`src/rtl/xil_prim_pkg.sv`:
```
// Shared helpers and legal-range constants for the primitive LUT models.
package xil_prim_pkg;

    localparam int unsigned K_MIN = 2;
    localparam int unsigned K_MAX = 8;

    // Ceiling log2 for elaboration-time sizing; clog2(1) == 0.
    function automatic int unsigned clog2(input int unsigned value);
        int unsigned result;
        result = 0;
        for (int unsigned p = 1; p < value; p = p << 1) begin
            result = result + 1;
        end
        return result;
    endfunction

endpackage

```
`src/rtl/cfglut_n.sv`:
```
// Runtime-reconfigurable K-input dual-output LUT. The truth table is a shift
// register loaded from INIT and rewritten serially, CFG_WIDTH bits per beat.
module cfglut_n
  import xil_prim_pkg::*;
#(
  parameter int unsigned       K         = 5,
  parameter int unsigned       CFG_WIDTH = 1,
  parameter logic [2**K-1:0]   INIT      = '0,
  parameter bit                OUT_REG   = 1'b0
) (
  input  logic                 CLK,
  input  logic                 RST_N,
  input  logic [K-1:0]         I,
  input  logic                 CE,
  input  logic [CFG_WIDTH-1:0] CDI,
  input  logic                 RELOAD,
  output logic [CFG_WIDTH-1:0] CDO,
  output logic                 O5,
  output logic                 O6,
  output logic                 CFG_DONE
);

  localparam int unsigned N     = 2**K;
  localparam int unsigned BEATS = N / CFG_WIDTH;
  localparam int unsigned CNT_W = clog2(BEATS);
  localparam logic [CNT_W-1:0] LAST_BEAT = CNT_W'(BEATS - 1);

  if (K < K_MIN || K > K_MAX) begin : g_bad_k
    $error("cfglut_n: K=%0d outside legal range %0d..%0d", K, K_MIN, K_MAX);
  end

  if (CFG_WIDTH == 0 || (CFG_WIDTH & (CFG_WIDTH - 1)) != 0 || CFG_WIDTH > N / 2) begin : g_bad_cw
    $error("cfglut_n: CFG_WIDTH=%0d must be a power of two no larger than %0d", CFG_WIDTH, N / 2);
  end

  logic [N-1:0]     lut_table;
  logic [CNT_W-1:0] beat_cnt;
  logic             o5_c;
  logic             o6_c;

  always_ff @(posedge CLK or negedge RST_N) begin
    if (!RST_N) begin
      lut_table <= INIT;
      beat_cnt  <= '0;
      CFG_DONE  <= 1'b0;
    end else if (RELOAD) begin
      lut_table <= INIT;
      beat_cnt  <= '0;
      CFG_DONE  <= 1'b0;
    end else if (CE) begin
      lut_table <= {lut_table[N-1-CFG_WIDTH:0], CDI};
      beat_cnt  <= (beat_cnt == LAST_BEAT) ? '0 : beat_cnt + CNT_W'(1);
      CFG_DONE  <= (beat_cnt == LAST_BEAT);
    end else begin
      CFG_DONE  <= 1'b0;
    end
  end

  // O5 always reads the lower half of the table, ignoring I[K-1].
  always_comb begin
    o6_c = lut_table[I];
    o5_c = lut_table[{1'b0, I[K-2:0]}];
    CDO  = lut_table[N-1 -: CFG_WIDTH];
  end

  if (OUT_REG) begin : g_out_reg
    always_ff @(posedge CLK or negedge RST_N) begin
      if (!RST_N) begin
        O5 <= 1'b0;
        O6 <= 1'b0;
      end else begin
        O5 <= o5_c;
        O6 <= o6_c;
      end
    end
  end else begin : g_out_comb
    always_comb begin
      O5 = o5_c;
      O6 = o6_c;
    end
  end

endmodule
```
`config.mk`:
```
export PLATFORM = ihp-sg13g2
export DESIGN_NAME = cfglut_n
export DESIGN_NICKNAME = d
export VERILOG_FILES = /design/src/rtl/xil_prim_pkg.sv /design/src/rtl/cfglut_n.sv
export SDC_FILE = /design/constraint.sdc
export NUM_CORES = 1
export LEC_CHECK = 0
export ABC_AREA = 1
export BUFFER_PORTS_ARGS = -buffer_cell sg13g2_buf_1
export CAP_MARGIN = 20
export CORE_ASPECT_RATIO = 1.5
export CORE_MARGIN = 25
export CORE_UTILIZATION = 40
export DETAILED_ROUTE_END_ITERATION = 7
export PLACE_DENSITY_LB_ADDON = 0.05
export SYNTH_ARGS = -nofsm -noshare
export SYNTH_HDL_FRONTEND = slang
export SYNTH_SLANG_ARGS = --single-unit
```
`constraint.sdc`:
```
create_clock -name CLK -period 0.8 [get_ports CLK]
set_input_delay 0.04 -clock CLK [delete_from_list [all_inputs] [get_ports CLK]]
set_output_delay 0.04 -clock CLK [all_outputs]
set_load 0.05 [all_outputs]
```
# Word-level counts from Yosys, hierarchy flattened
# Cells that the tools add are included.
# op_classes
n_addsub	1
n_mul	0
div_mod_pow	0
magnitude_cmp	2
eq_ne	1
n_shift	0
mux	11
n_bitwise	0
n_reduce_logical	1
# op_table
cell	n
32-bit 2-to-1 mux	2
5-bit 2-to-1 mux	3
4-bit by 6-bit less-than comparator with 1-bit output (second input constant)	1
5-bit by 6-bit less-than comparator with 1-bit output (second input constant)	1
5-bit by 1-bit adder with 5-bit output (second input constant)	1
1-bit binary-select mux with 5-bit select	1
5-bit equality test (second input constant)	1
1-bit binary-select mux with 4-bit select	1
1-bit 2-to-1 mux	4
2-bit nonzero test	1
# word_totals
ff_bits	38
latch_bits	0
ramBits	0
romBits	0
in_bits	10
out_inout_bits	4
wordCells	19
mem_count	0

# Depth between registers and ports, before layout
# Gate-level depths: netlist of the first run.
# logic_depth
ltp_word	4
depth_mapped	10

# Worst setup path after synthesis of the first run
# No wires, ideal clock.
# synth_path
path_type	flip-flop to output port
start	reg lut_table[31]
end	out O6
t_arrival_ns	0.850
t_required_ns	0.760
slack_ns	-0.090
stages_incl_launch_ff	9
path_buffers	0
path_cell_list	dfrbpq_1 > nand2_1 > nand3_1 > nand2_1 > nand2_1 > nand3_1 > nand2_1 > nand2_1 > nand2_1
# synth_between
elab_chain_len	2
# synth_lines
item	line	rtl
start: declaration	cfglut_n.sv:36	logic [N-1:0] lut_table;
start signal: assignment	cfglut_n.sv:51	lut_table <= {lut_table[N-1-CFG_WIDTH:0], CDI};
1-bit binary-select mux with 5-bit select	cfglut_n.sv:61	o6_c = lut_table[I];
1-bit 2-to-1 mux (not written as such)	cfglut_n.sv:61	
end: declaration	cfglut_n.sv:19	output logic O6,
# No other way between the ends. The select of a mux whose other input is x is not followed.

# Worst setup path in the final report of the first run
# layout_path
start	reg lut_table[21]
end	out O6
# The elaborated chain is that of the path after synthesis.

==> results of run 1 <==
[per-layer routing]
layer / track usage, % / vias to the layer above / share of wire [%]
Metal1: - / 935 / -
Metal2: 11.6 / 718 / 58
Metal3: 6.71 / 22 / 41
Metal4: 0.0907 / 0 / 1.3
Metal5: 0 / - / 0
[layout by cell type, fill, tap and decap left out, types with 6 or more instances in the layout]
cell type   n
o21ai_1    35
inv_1      34
buf_1      55
buf_8      12
dfrbpq_1   12
nand2_2    13
dfrbpq_2   26
inv_2       6
nand3_1    27
buf_4      13
nand2_1    61
buf_2       6
[logic make-up (layout without fill, tap and decap cells)]
kind of cell | Yosys count | count (layout) | share of synthesized area, %
AO/OA/AOI/OAI | 36 | 36 | 9.32
buffers and inverters | 50 | 131 | 11.1
AND/OR/NAND/NOR | 114 | 114 | 26.4
flip-flops | 38 | 38 | 53.1
[cell type report]
class                   count  area, um2
inverters                  41        265
multi-input cells         150       1290
clock buffers              14        167
fillers                   482       3880
repair buffers             74        791
clock inverters             2       10.9
flip-flops and latches     38       1910
[per-stage QoR]
step	hold slack [ns]	std cells	instance area, um2	TNS, ns	power (mW)
2_1_floorplan	0.0987	238	3510	0	2.75
3_3_place_gp	0.210	279	3960	-0.136	2.91
3_5_place_dp	0.218	279	3960	-0.152	2.91
4_1_cts	0.00340	311	4320	-0.494	3.84
5_1_grt	0.0705	319	4430	-0.735	3.97
6_report	0.0837	319	4430	-0.472	3.83
[flip-flops by register name, indices dropped and copies added (netlist names)]
| name | count |
|---|---|
| CFG_DONE | 1 |
| beat_cnt | 5 |
| lut_table | 32 |
[cell usage after synthesis]
library cell,instances
nor3_1,3
nor2b_1,2
inv_1,39
nand2_2,7
and3_1,1
nand3_1,27
nand2_1,67
a21oi_1,1
nor2_1,4
buf_1,3
inv_8,2
dfrbpq_1,38
buf_2,3
nor4_1,1
o21ai_1,35
nor2_2,1
and2_1,1
buf_16,1
buf_8,2
[final timing paths]
| path | from | endpoint | slack (ns) | depth (start not counted) |
|---|---|---|---|---|
| worst max-delay path | lut_table[21] | O6 | -0.19 | 9 |
| max in group asynchronous | RST_N | lut_table[4] | 0.40 | 2 |
| min in group asynchronous | RST_N | lut_table[19] | 0.26 | 1 |
| worst min-delay path | CE | beat_cnt[1] | 0.08 | 3 |
| worst min register to register | lut_table[23] | lut_table[23] | 0.30 | 2 |
| worst max register to register | lut_table[17] | lut_table[18] | -0.14 | 10 |
[timing repair]
item	CTS	global route
endpoints found under the hold margin	1	2
resized for setup	26	16
pin swaps	9	11
hold buffers	1	1
endpoints found under the setup margin	2	6
setup buffers	15	8
[critical path, delay by kind of cell, from the launching register on]
family	cells	cell delay [ns]
simple gates	7	0.41
buf+inv	2	0.12
flops	1	0.20
[power by group]
group	internal, mW	switching (mW)	total (mW)
clock	0.489	0.444	0.934
combinational	0.139	0.162	0.301
sequential	2.59	0.00599	2.59
total	3.22	0.613	3.83
==> impl_results.md, run 1 <==
* Total CTS buffers at 9
* RSZ-0062 raised after global routing: true
* TAP cells at 0
* Final core utilization at 53.3%
* Slew Limit Fails at 0
* Synth area leader: dfrbpq_1
* Final setup vio count at 3
* Startpoint types: register
* Routed wl Metal4 at 80 um
* Synth area leaders: dfrbpq_1, nand2_1, o21ai_1
* Clock root buffer: buf_4
* Sink Count at 38
* Layout cell share with drive strength beyond 1 at 25.7%
* Nets@finish at roughly 320
* Detailed placer's ending HPWL at ~4600 um
* Worst skew pair latency at approximately 0.23 ns
* Endpoints failing hold at 0
* Status: finished, violations left
* Final worst setup slack at -0.194 ns
* Tot GR Track Use at under 10%
* Slowest-stage cell, CP: dfrbpq_2
* Sequential-to-total area share from yosys stat at a little over half
* Max-fanout violation count at 0
* Metal2 WL at between 3000 and 4000 um
* Core Area at a little over 8000 um2
* Residual DRC at 0
* GPL Wtd Cong at around 0.50
* Routed wire per std cell at 19.7 um
* Grt ovf at 0
* Clock Skew at between 0.003 and 0.004 ns
* Port Buffers at 13
* Crit Path Class: register to primary output
* P&R area growth vs syn at 26.5%
* First DRT Iteration DRCs at 110
* Avg Cell Area, Syn at approximately 15 um2
* Cells after synthesis at between 200 and 250
* Io pins at 14
* Worst vdd ir at around 7.9 mV
* Crit share post-route at 124%
* Die area at about 21000 um2
* Chip width at roughly 130 um
* First-pass GRT wire length at 9990 um
* Max-Cap Viols at 0
* Leak at roughly 270 nW
* Dpl ws at -0.0951 ns
* Measured slew at the worst slew-check pin at roughly 0.32 ns
* CTS tree: done
* Critical path required time at approximately 0.76 ns
* Rows at 29
* CP cell instances: inv_2 -> nand2_1 -> nand3_1 -> nand3_1 -> nand3_1 -> nand2_1 -> nand2_1 -> nand2_2 -> buf_8
* Die H at between 150 and 200 um
* CP endpoint kind: primary output
* Worst-case clock buffer depth at 2
* Largest net degree at the start of global routing at 9
* Total Routed Length at 6270 um
* Cell Pwr Density at ~860 nW/um2
* Failing checks: setup timing
* Crit path DAT at about 0.95 ns
* Ys Warns at 1
* Tightest Hold Check Type: primary input to register
* Vias in the first global route at approximately 1700
* Drt via density at roughly 5.3
* Flops & latches, synth at 38
* Crit-path max FO at 2
* Initial cell density of the core at 42.1%
* Critical Path Max Stage Delay at approximately 0.20 ns
* Clk slew on worst S/H paths at 0.04 ns
* Number of diodes at 0
* Post-Syn Nets at about 250
* Maximum achievable frequency at slightly above 1 GHz
* Post-synth top area share at 53.1%
* Number of H-tree levels at 3
* Min cycle time layout at roughly 0.99 ns
* Pre-antenna DRT Iters at 4
* Initial antenna violation count at 0
* Vias post-DR at between 1500 and 2000
* Post-synthesis cell type count at 19
* Max_slew headroom at between 80 and 90%
* Metal3 wire length at 2570 um
* Post-synthesis instance area at approximately 3500 um2
* Routed Antenna Nets at 0
(Power assumes the default switching activity.)
==> run 2: changes to the inputs <==
Settings changed: CORE_UTILIZATION 40 to 59.
==> impl_results.md, run 2 (same netlist as run 1, synthesis figures left out) <==
* Critical path depth in cells at 7 (-2)
* Slew Limit Fails at 0 (unchanged)
* FILL cells at 241 (-50%)
* First-pass GRT wire length at 10600 um (+5.9%)
* CTS tree: done
* Crit-path max FO at 3 (+1)
* Io pins at 14 (unchanged)
* Clock Skew at 0.00340 ns (+0.000149 ns)
* R2r startpoint: beat_cnt[2]
* Biggest regs: lut_table: 32 flops, beat_cnt: 5 flops, CFG_DONE: 1 flops
* Max-Cap Viols at 0 (unchanged)
* Sink Count at 38 (unchanged)
* Die area at 16300 um2 (-22%)
* First DRT Iteration DRCs at 173 (+57%)
* P&R area growth vs syn at 24.0%
* Crit Path Class: register to primary output
* Clk slew on worst S/H paths at 0.04 ns (about the same)
* Commonest non-fill, non-tap cell in the layout: nand2_1
* Crit path DAT at 0.96 ns (about the same)
* CP cell instances: nand2_2 -> nand3_1 -> nand3_1 -> nand3_1 -> nand3_1 -> nand2_2 -> buf_8
* Endpoints failing hold at 0 (unchanged)
* Cell Pwr Density at 879 nW/um2 (+1.7%)
* Final core utilization at 76.8% (+23 points)
* Number of H-tree levels at 3 (unchanged)
* Measured slew at the worst slew-check pin at 0.228 ns (-0.0890 ns)
* Largest net degree at the start of global routing at 9 (unchanged)
* Port Buffers at 13 (unchanged)
* Worst vdd ir at 8.35 mV (+5.9%)
* Worst skew pair latency at 0.22 ns (about the same)
* Cells after DPL at 275 (-1.4%)
* Overall Power at 3.82 mW (-0.26%)
* Worst-case clock buffer depth at 2 (unchanged)
* Tightest Hold Check Type: primary input to register
* Nets@finish at 314 (-3.1%)
* Min cycle time layout at 0.996 ns (+0.00173 ns)
* Most frequent cells in the layout: nand2_1, buf_1, inv_1
* Initial cell density of the core at 61.9% (+20 points)
* Bufs and invs on worst path at 1 (-1)
* Startpoint types: register
* Largest register FFs at 32 (unchanged)
* Post-route setup TNS at -0.411 ns (+0.0611 ns)
* Core Area at 5660 um2 (-32%)
* Vias in the first global route at 1737 (+4.0%)
* TAP cells at 0 (unchanged)
* Initial antenna violation count at 0 (unchanged)
* Failing checks: setup timing
* Hold Path Depth at 4 (+1)
* Status: finished, violations left
* Number of diodes at 0 (unchanged)
* Die H at 144 um (-12%)
* Layout cell share with drive strength beyond 1 at 26.5% (+0.83 points)
* Final setup vio count at 4 (+1)
* Maximum achievable frequency at 1.00 GHz (-0.17%)
* Crit share post-route at 124% (+0.22 points)
* Hold Path End: beat_cnt[4]
* Critical path required time at 0.76 ns (about the same)
* CP endpoint kind: primary output
* Dpl ws at -0.141 ns (-0.0455 ns)
* Largest reg by FF count: lut_table
* Rows at 24 (-17%)
* Pre-antenna DRT Iters at 4 (unchanged)
* Max-fanout violation count at 0 (unchanged)
* Post-route insts no fill at 309 (-3.1%)
* Max_slew headroom at 90.9% (+3.6 points)
* Total Routed Length at 6500 um (+3.6%)
* Detailed placer's ending HPWL at 4890 um (+7.0%)
* Setup slack, reg-to-reg at -0.02 ns (+0.12 ns)
* Most repeated library cell on the critical path: nand3_1
* GPL Wtd Cong at 0.488 (-1.7%)
* Final worst setup slack at -0.196 ns (-0.00173 ns)
* Grt ovf at 0 (unchanged)
* Leak at 112 nW (-58%)
* Slowest-stage cell, CP: dfrbpq_1
* CP top delay family: simple AND/OR/NAND/NOR gates
* Chip width at 113 um (-11%)
* Hold_sp: RELOAD
* Vias post-DR at 1777 (+6.1%)
* Routed wire per std cell at 21.0 um (+6.9%)
* Critical Path Max Stage Delay at 0.20 ns (about the same)
* Clock root buffer: buf_4
* Worst reg2reg path depth at 7 (-3)
* RSZ-0062 raised after global routing: true
* Drt via density at 5.75 (+9.5%)
* Tot GR Track Use at 5.91% (+1.4 points)
* Worst r2r dst: beat_cnt[3]
* Residual DRC at 0 (unchanged)
* Routed Antenna Nets at 0 (unchanged)
* Total CTS buffers at 9 (unchanged)
run 2: worst max-delay path by stage:
| stage | start | to | slack, ns |
|---|---|---|---|
| 6_report | lut_table[3] | O6 | -0.20 |
| 5_1_grt | lut_table[7] | O6 | -0.29 |
| 4_1_cts | lut_table[31] | O6 | -0.20 |
| 3_5_place_dp | I[2] | O6 | -0.14 |
| 3_3_place_gp | I[2] | O6 | -0.08 |
| 2_1_floorplan | lut_table[31] | O6 | 0.06 |
run 2: stage by stage:
step | area (um2) | hold slack [ns]
after CTS | 4240 | 0.0833
after global placement | 3900 | 0.211
after global routing | 4350 | 0.0882
after detailed placement | 3900 | 0.225
after floorplan | 3510 | 0.0987
final | 4350 | 0.0905
run 2: what timing repair did:
action / in CTS / in global routing
setup buffers: 12 / 5
endpoints found under the hold margin: 3 / 0
setup endpoints to repair: 4 / 6
gates resized for setup: 20 / 25
hold buffers: 2 / 0
pin swaps: 13 / 14
run 2: area by class of cell:
class	instances	area [um2]	area share, %
Multi-Input combinational cell	150	1320	30.4
Sequential cell	38	1910	43.9
Clock inverter	2	10.9	0.251
Inverter	41	254	5.85
Timing Repair Buffer	64	686	15.8
Clock buffer	14	167	3.84
run 2: tightest hold or removal path: stages:
cell and delay, ns:
buf_1 0.07, inv_1 0.08, o21ai_1 0.06, a21oi_1 0.03
run 2: power breakdown:
group	internal, mW	total [mW]	switching, mW
sequential	2.59	2.59	0.00634
clock	0.490	0.934	0.445
combinational	0.130	0.292	0.162
total	3.21	3.82	0.613
run 2: routing by layer:
metal / track usage (%) / vias up / wire length, um
Metal1: - / 918 / -
Metal2: 16.0 / 760 / 3560
Metal3: 7.42 / 99 / 2220
Metal4: 1.16 / 0 / 714
Metal5: 0 / - / 0
==> run 3: changes to the inputs <==
==> constraint.sdc (replaced) <==
create_clock -name CLK -period 0.8 [get_ports CLK]
set_input_delay 0.04 -clock CLK [delete_from_list [all_inputs] [get_ports CLK]]
set_output_delay 0.04 -clock CLK [all_outputs]
set_load 0.1 [all_outputs]
==> impl_results.md, run 3 (same netlist as run 1, synthesis figures left out) <==
* Status: finished, violations left
* Failing checks: setup timing
* Hold_ws at 0.0557 ns (-0.0348 ns)
* TAP cells at 0 (unchanged)
* Io pins at 14 (unchanged)
* Routed wl Metal4 at 255 um (-64%)
* Largest net degree at the start of global routing at 9 (unchanged)
* Overall Power at 3.74 mW (-2.1%)
* Nets@finish at 323 (+2.9%)
* Grt ovf at 0 (unchanged)
* CP endpoint kind: primary output
* Worst-case clock buffer depth at 2 (unchanged)
* Final core utilization at 77.8% (+1.1 points)
* Die area at 16300 um2 (unchanged)
* Tightest Hold Check Type: primary input to asynchronous set/reset pin
* Final worst setup slack at -0.192 ns (+0.00399 ns)
* Max-Cap Viols at 0 (unchanged)
* Total Routed Length at 6430 um (-1.1%)
* Number of diodes at 0 (unchanged)
* Cell Pwr Density at 848 nW/um2 (-3.4%)
* Metal2 WL at 3960 um (+11%)
* Worst vdd ir at 9.51 mV (+14%)
* Total CTS buffers at 9 (unchanged)
* Initial cell density of the core at 61.9% (unchanged)
* Clk slew on worst S/H paths at 0.04 ns (about the same)
* First DRT Iteration DRCs at 161 (-6.9%)
* Vias in the first global route at 1714 (-1.3%)
* Routed wire per std cell at 20.5 um (-2.4%)
* Slew Limit Fails at 0 (unchanged)
* Crit-path max FO at 2 (-1)
* Slowest-stage cell, CP: dfrbpq_1
* Critical path required time at 0.76 ns (about the same)
* Maximum achievable frequency at 1.01 GHz (+0.40%)
* CP cell instances: inv_2 -> nand2_1 -> nand3_1 -> nand3_1 -> nand3_1 -> nand2_1 -> nand2_2 -> nand2_2 -> buf_8
* Rows at 24 (unchanged)
* Dpl cell area at 3970 um2 (+1.7%)
* Pre-antenna DRT Iters at 4 (unchanged)
* Crit path DAT at 0.95 ns (about the same)
* FILL cells at 258 (+7.1%)
* Dpl ws at -0.0714 ns (+0.0693 ns)
* Max_slew headroom at 90.4% (-0.52 points)
* Final setup vio count at 2 (-2)
* Post-route insts no fill at 313 (+1.3%)
* Worst skew pair latency at 0.22 ns (about the same)
* Vias post-DR at 1775 (-0.11%)
* Crit share post-route at 124% (-0.50 points)
* Drt via density at 5.67 (-1.4%)
* CP top delay family: simple AND/OR/NAND/NOR gates
* Max-fanout violation count at 0 (unchanged)
* Design area at 4410 um2 (+1.4%)
* Most repeated library cell on the critical path: nand3_1
* Detailed placer's ending HPWL at 4790 um (-2.2%)
* Clock Skew at 0.00322 ns (-0.000175 ns)
* Tot GR Track Use at 5.74% (-0.17 points)
* Biggest regs: lut_table: 32 flops, beat_cnt: 5 flops, CFG_DONE: 1 flops
* Layout cell share with drive strength beyond 1 at 29.4% (+2.9 points)
* Post-route setup TNS at -0.346 ns (+0.0648 ns)
* Measured slew at the worst slew-check pin at 0.241 ns (+0.0130 ns)
* Startpoint types: register
* CTS tree: done
* Most frequent cells in the layout: nand2_1, buf_1, o21ai_1
* Cells after DPL at 281 (+2.2%)
* Bufs and invs on worst path at 2 (+1)
* Leak at 107 nW (-5.0%)
* Min cycle time layout at 0.992 ns (-0.00399 ns)
* First-pass GRT wire length at 10400 um (-1.9%)
* P&R area growth vs syn at 25.7%
* Port Buffers at 13 (unchanged)
* RSZ-0062 raised after global routing: true
* Crit Path Class: register to primary output
* Endpoints failing hold at 0 (unchanged)
* Chip width at 113 um (unchanged)
* GPL Wtd Cong at 0.487 (-0.33%)
* Largest reg by FF count: lut_table
* Residual DRC at 0 (unchanged)
* Core Area at 5660 um2 (unchanged)
* Sink Count at 38 (unchanged)
* Critical Path Max Stage Delay at 0.19 ns (about the same)
* Routed Antenna Nets at 0 (unchanged)
* Number of H-tree levels at 3 (unchanged)
* Metal3 wire length at 2210 um (-0.59%)
* Clock root buffer: buf_4
* Initial antenna violation count at 0 (unchanged)
* Die H at 144 um (unchanged)
* Largest register FFs at 32 (unchanged)
run 3: cell count changes in the layout (fill, tap and decap cells not counted), sizes merged:
cell	previous run	this run
buf	76	80
run 3: worst paths after layout:
| check | start | to | slack (ns) | cells after the start |
|---|---|---|---|---|
| worst min-delay path | RST_N | lut_table[11] | 0.06 | 1 |
| worst max register to register | beat_cnt[1] | beat_cnt[4] | 0.05 | 5 |
| max in group asynchronous | RST_N | lut_table[25] | 0.43 | 2 |
| worst max-delay path | lut_table[17] | O6 | -0.19 | 9 |
| min in group CLK | RELOAD | beat_cnt[4] | 0.10 | 4 |
| worst min register to register | lut_table[21] | lut_table[21] | 0.31 | 2 |
run 3: where the power goes:
group	total, mW	internal (mW)	switching, mW
Sequential	2.59	2.59	0.00591
Clock	0.825	0.419	0.406
Combinational	0.319	0.135	0.184
Total	3.74	3.14	0.596
run 3: cell type report:
cell class | instances | area (um2) | share of cell area, %
timing repair buffer | 73 | 766 | 17.4
clock buffer | 9 | 131 | 2.97
multi-input combinational | 150 | 1320 | 29.9
inverter | 41 | 265 | 6.01
sequential | 38 | 1910 | 43.5
clock inverter | 2 | 10.9 | 0.247
run 3: timing repair:
action	in CTS	in global routing
gates cloned	0	0
pin swaps	11	15
gates resized for setup	23	29
setup buffers	10	9
hold endpoints to repair	3	0
endpoints found under the setup margin	4	4
hold buffers	2	0
run 3: metal layers:
layer / track usage [%] / share of wire [%] / vias to the layer above
Metal1: - / - / 933
Metal2: 16.8 / 62 / 776
Metal4: 0 / 4.0 / 0
Metal3: 7.11 / 34 / 66
Metal5: 0 / 0 / -
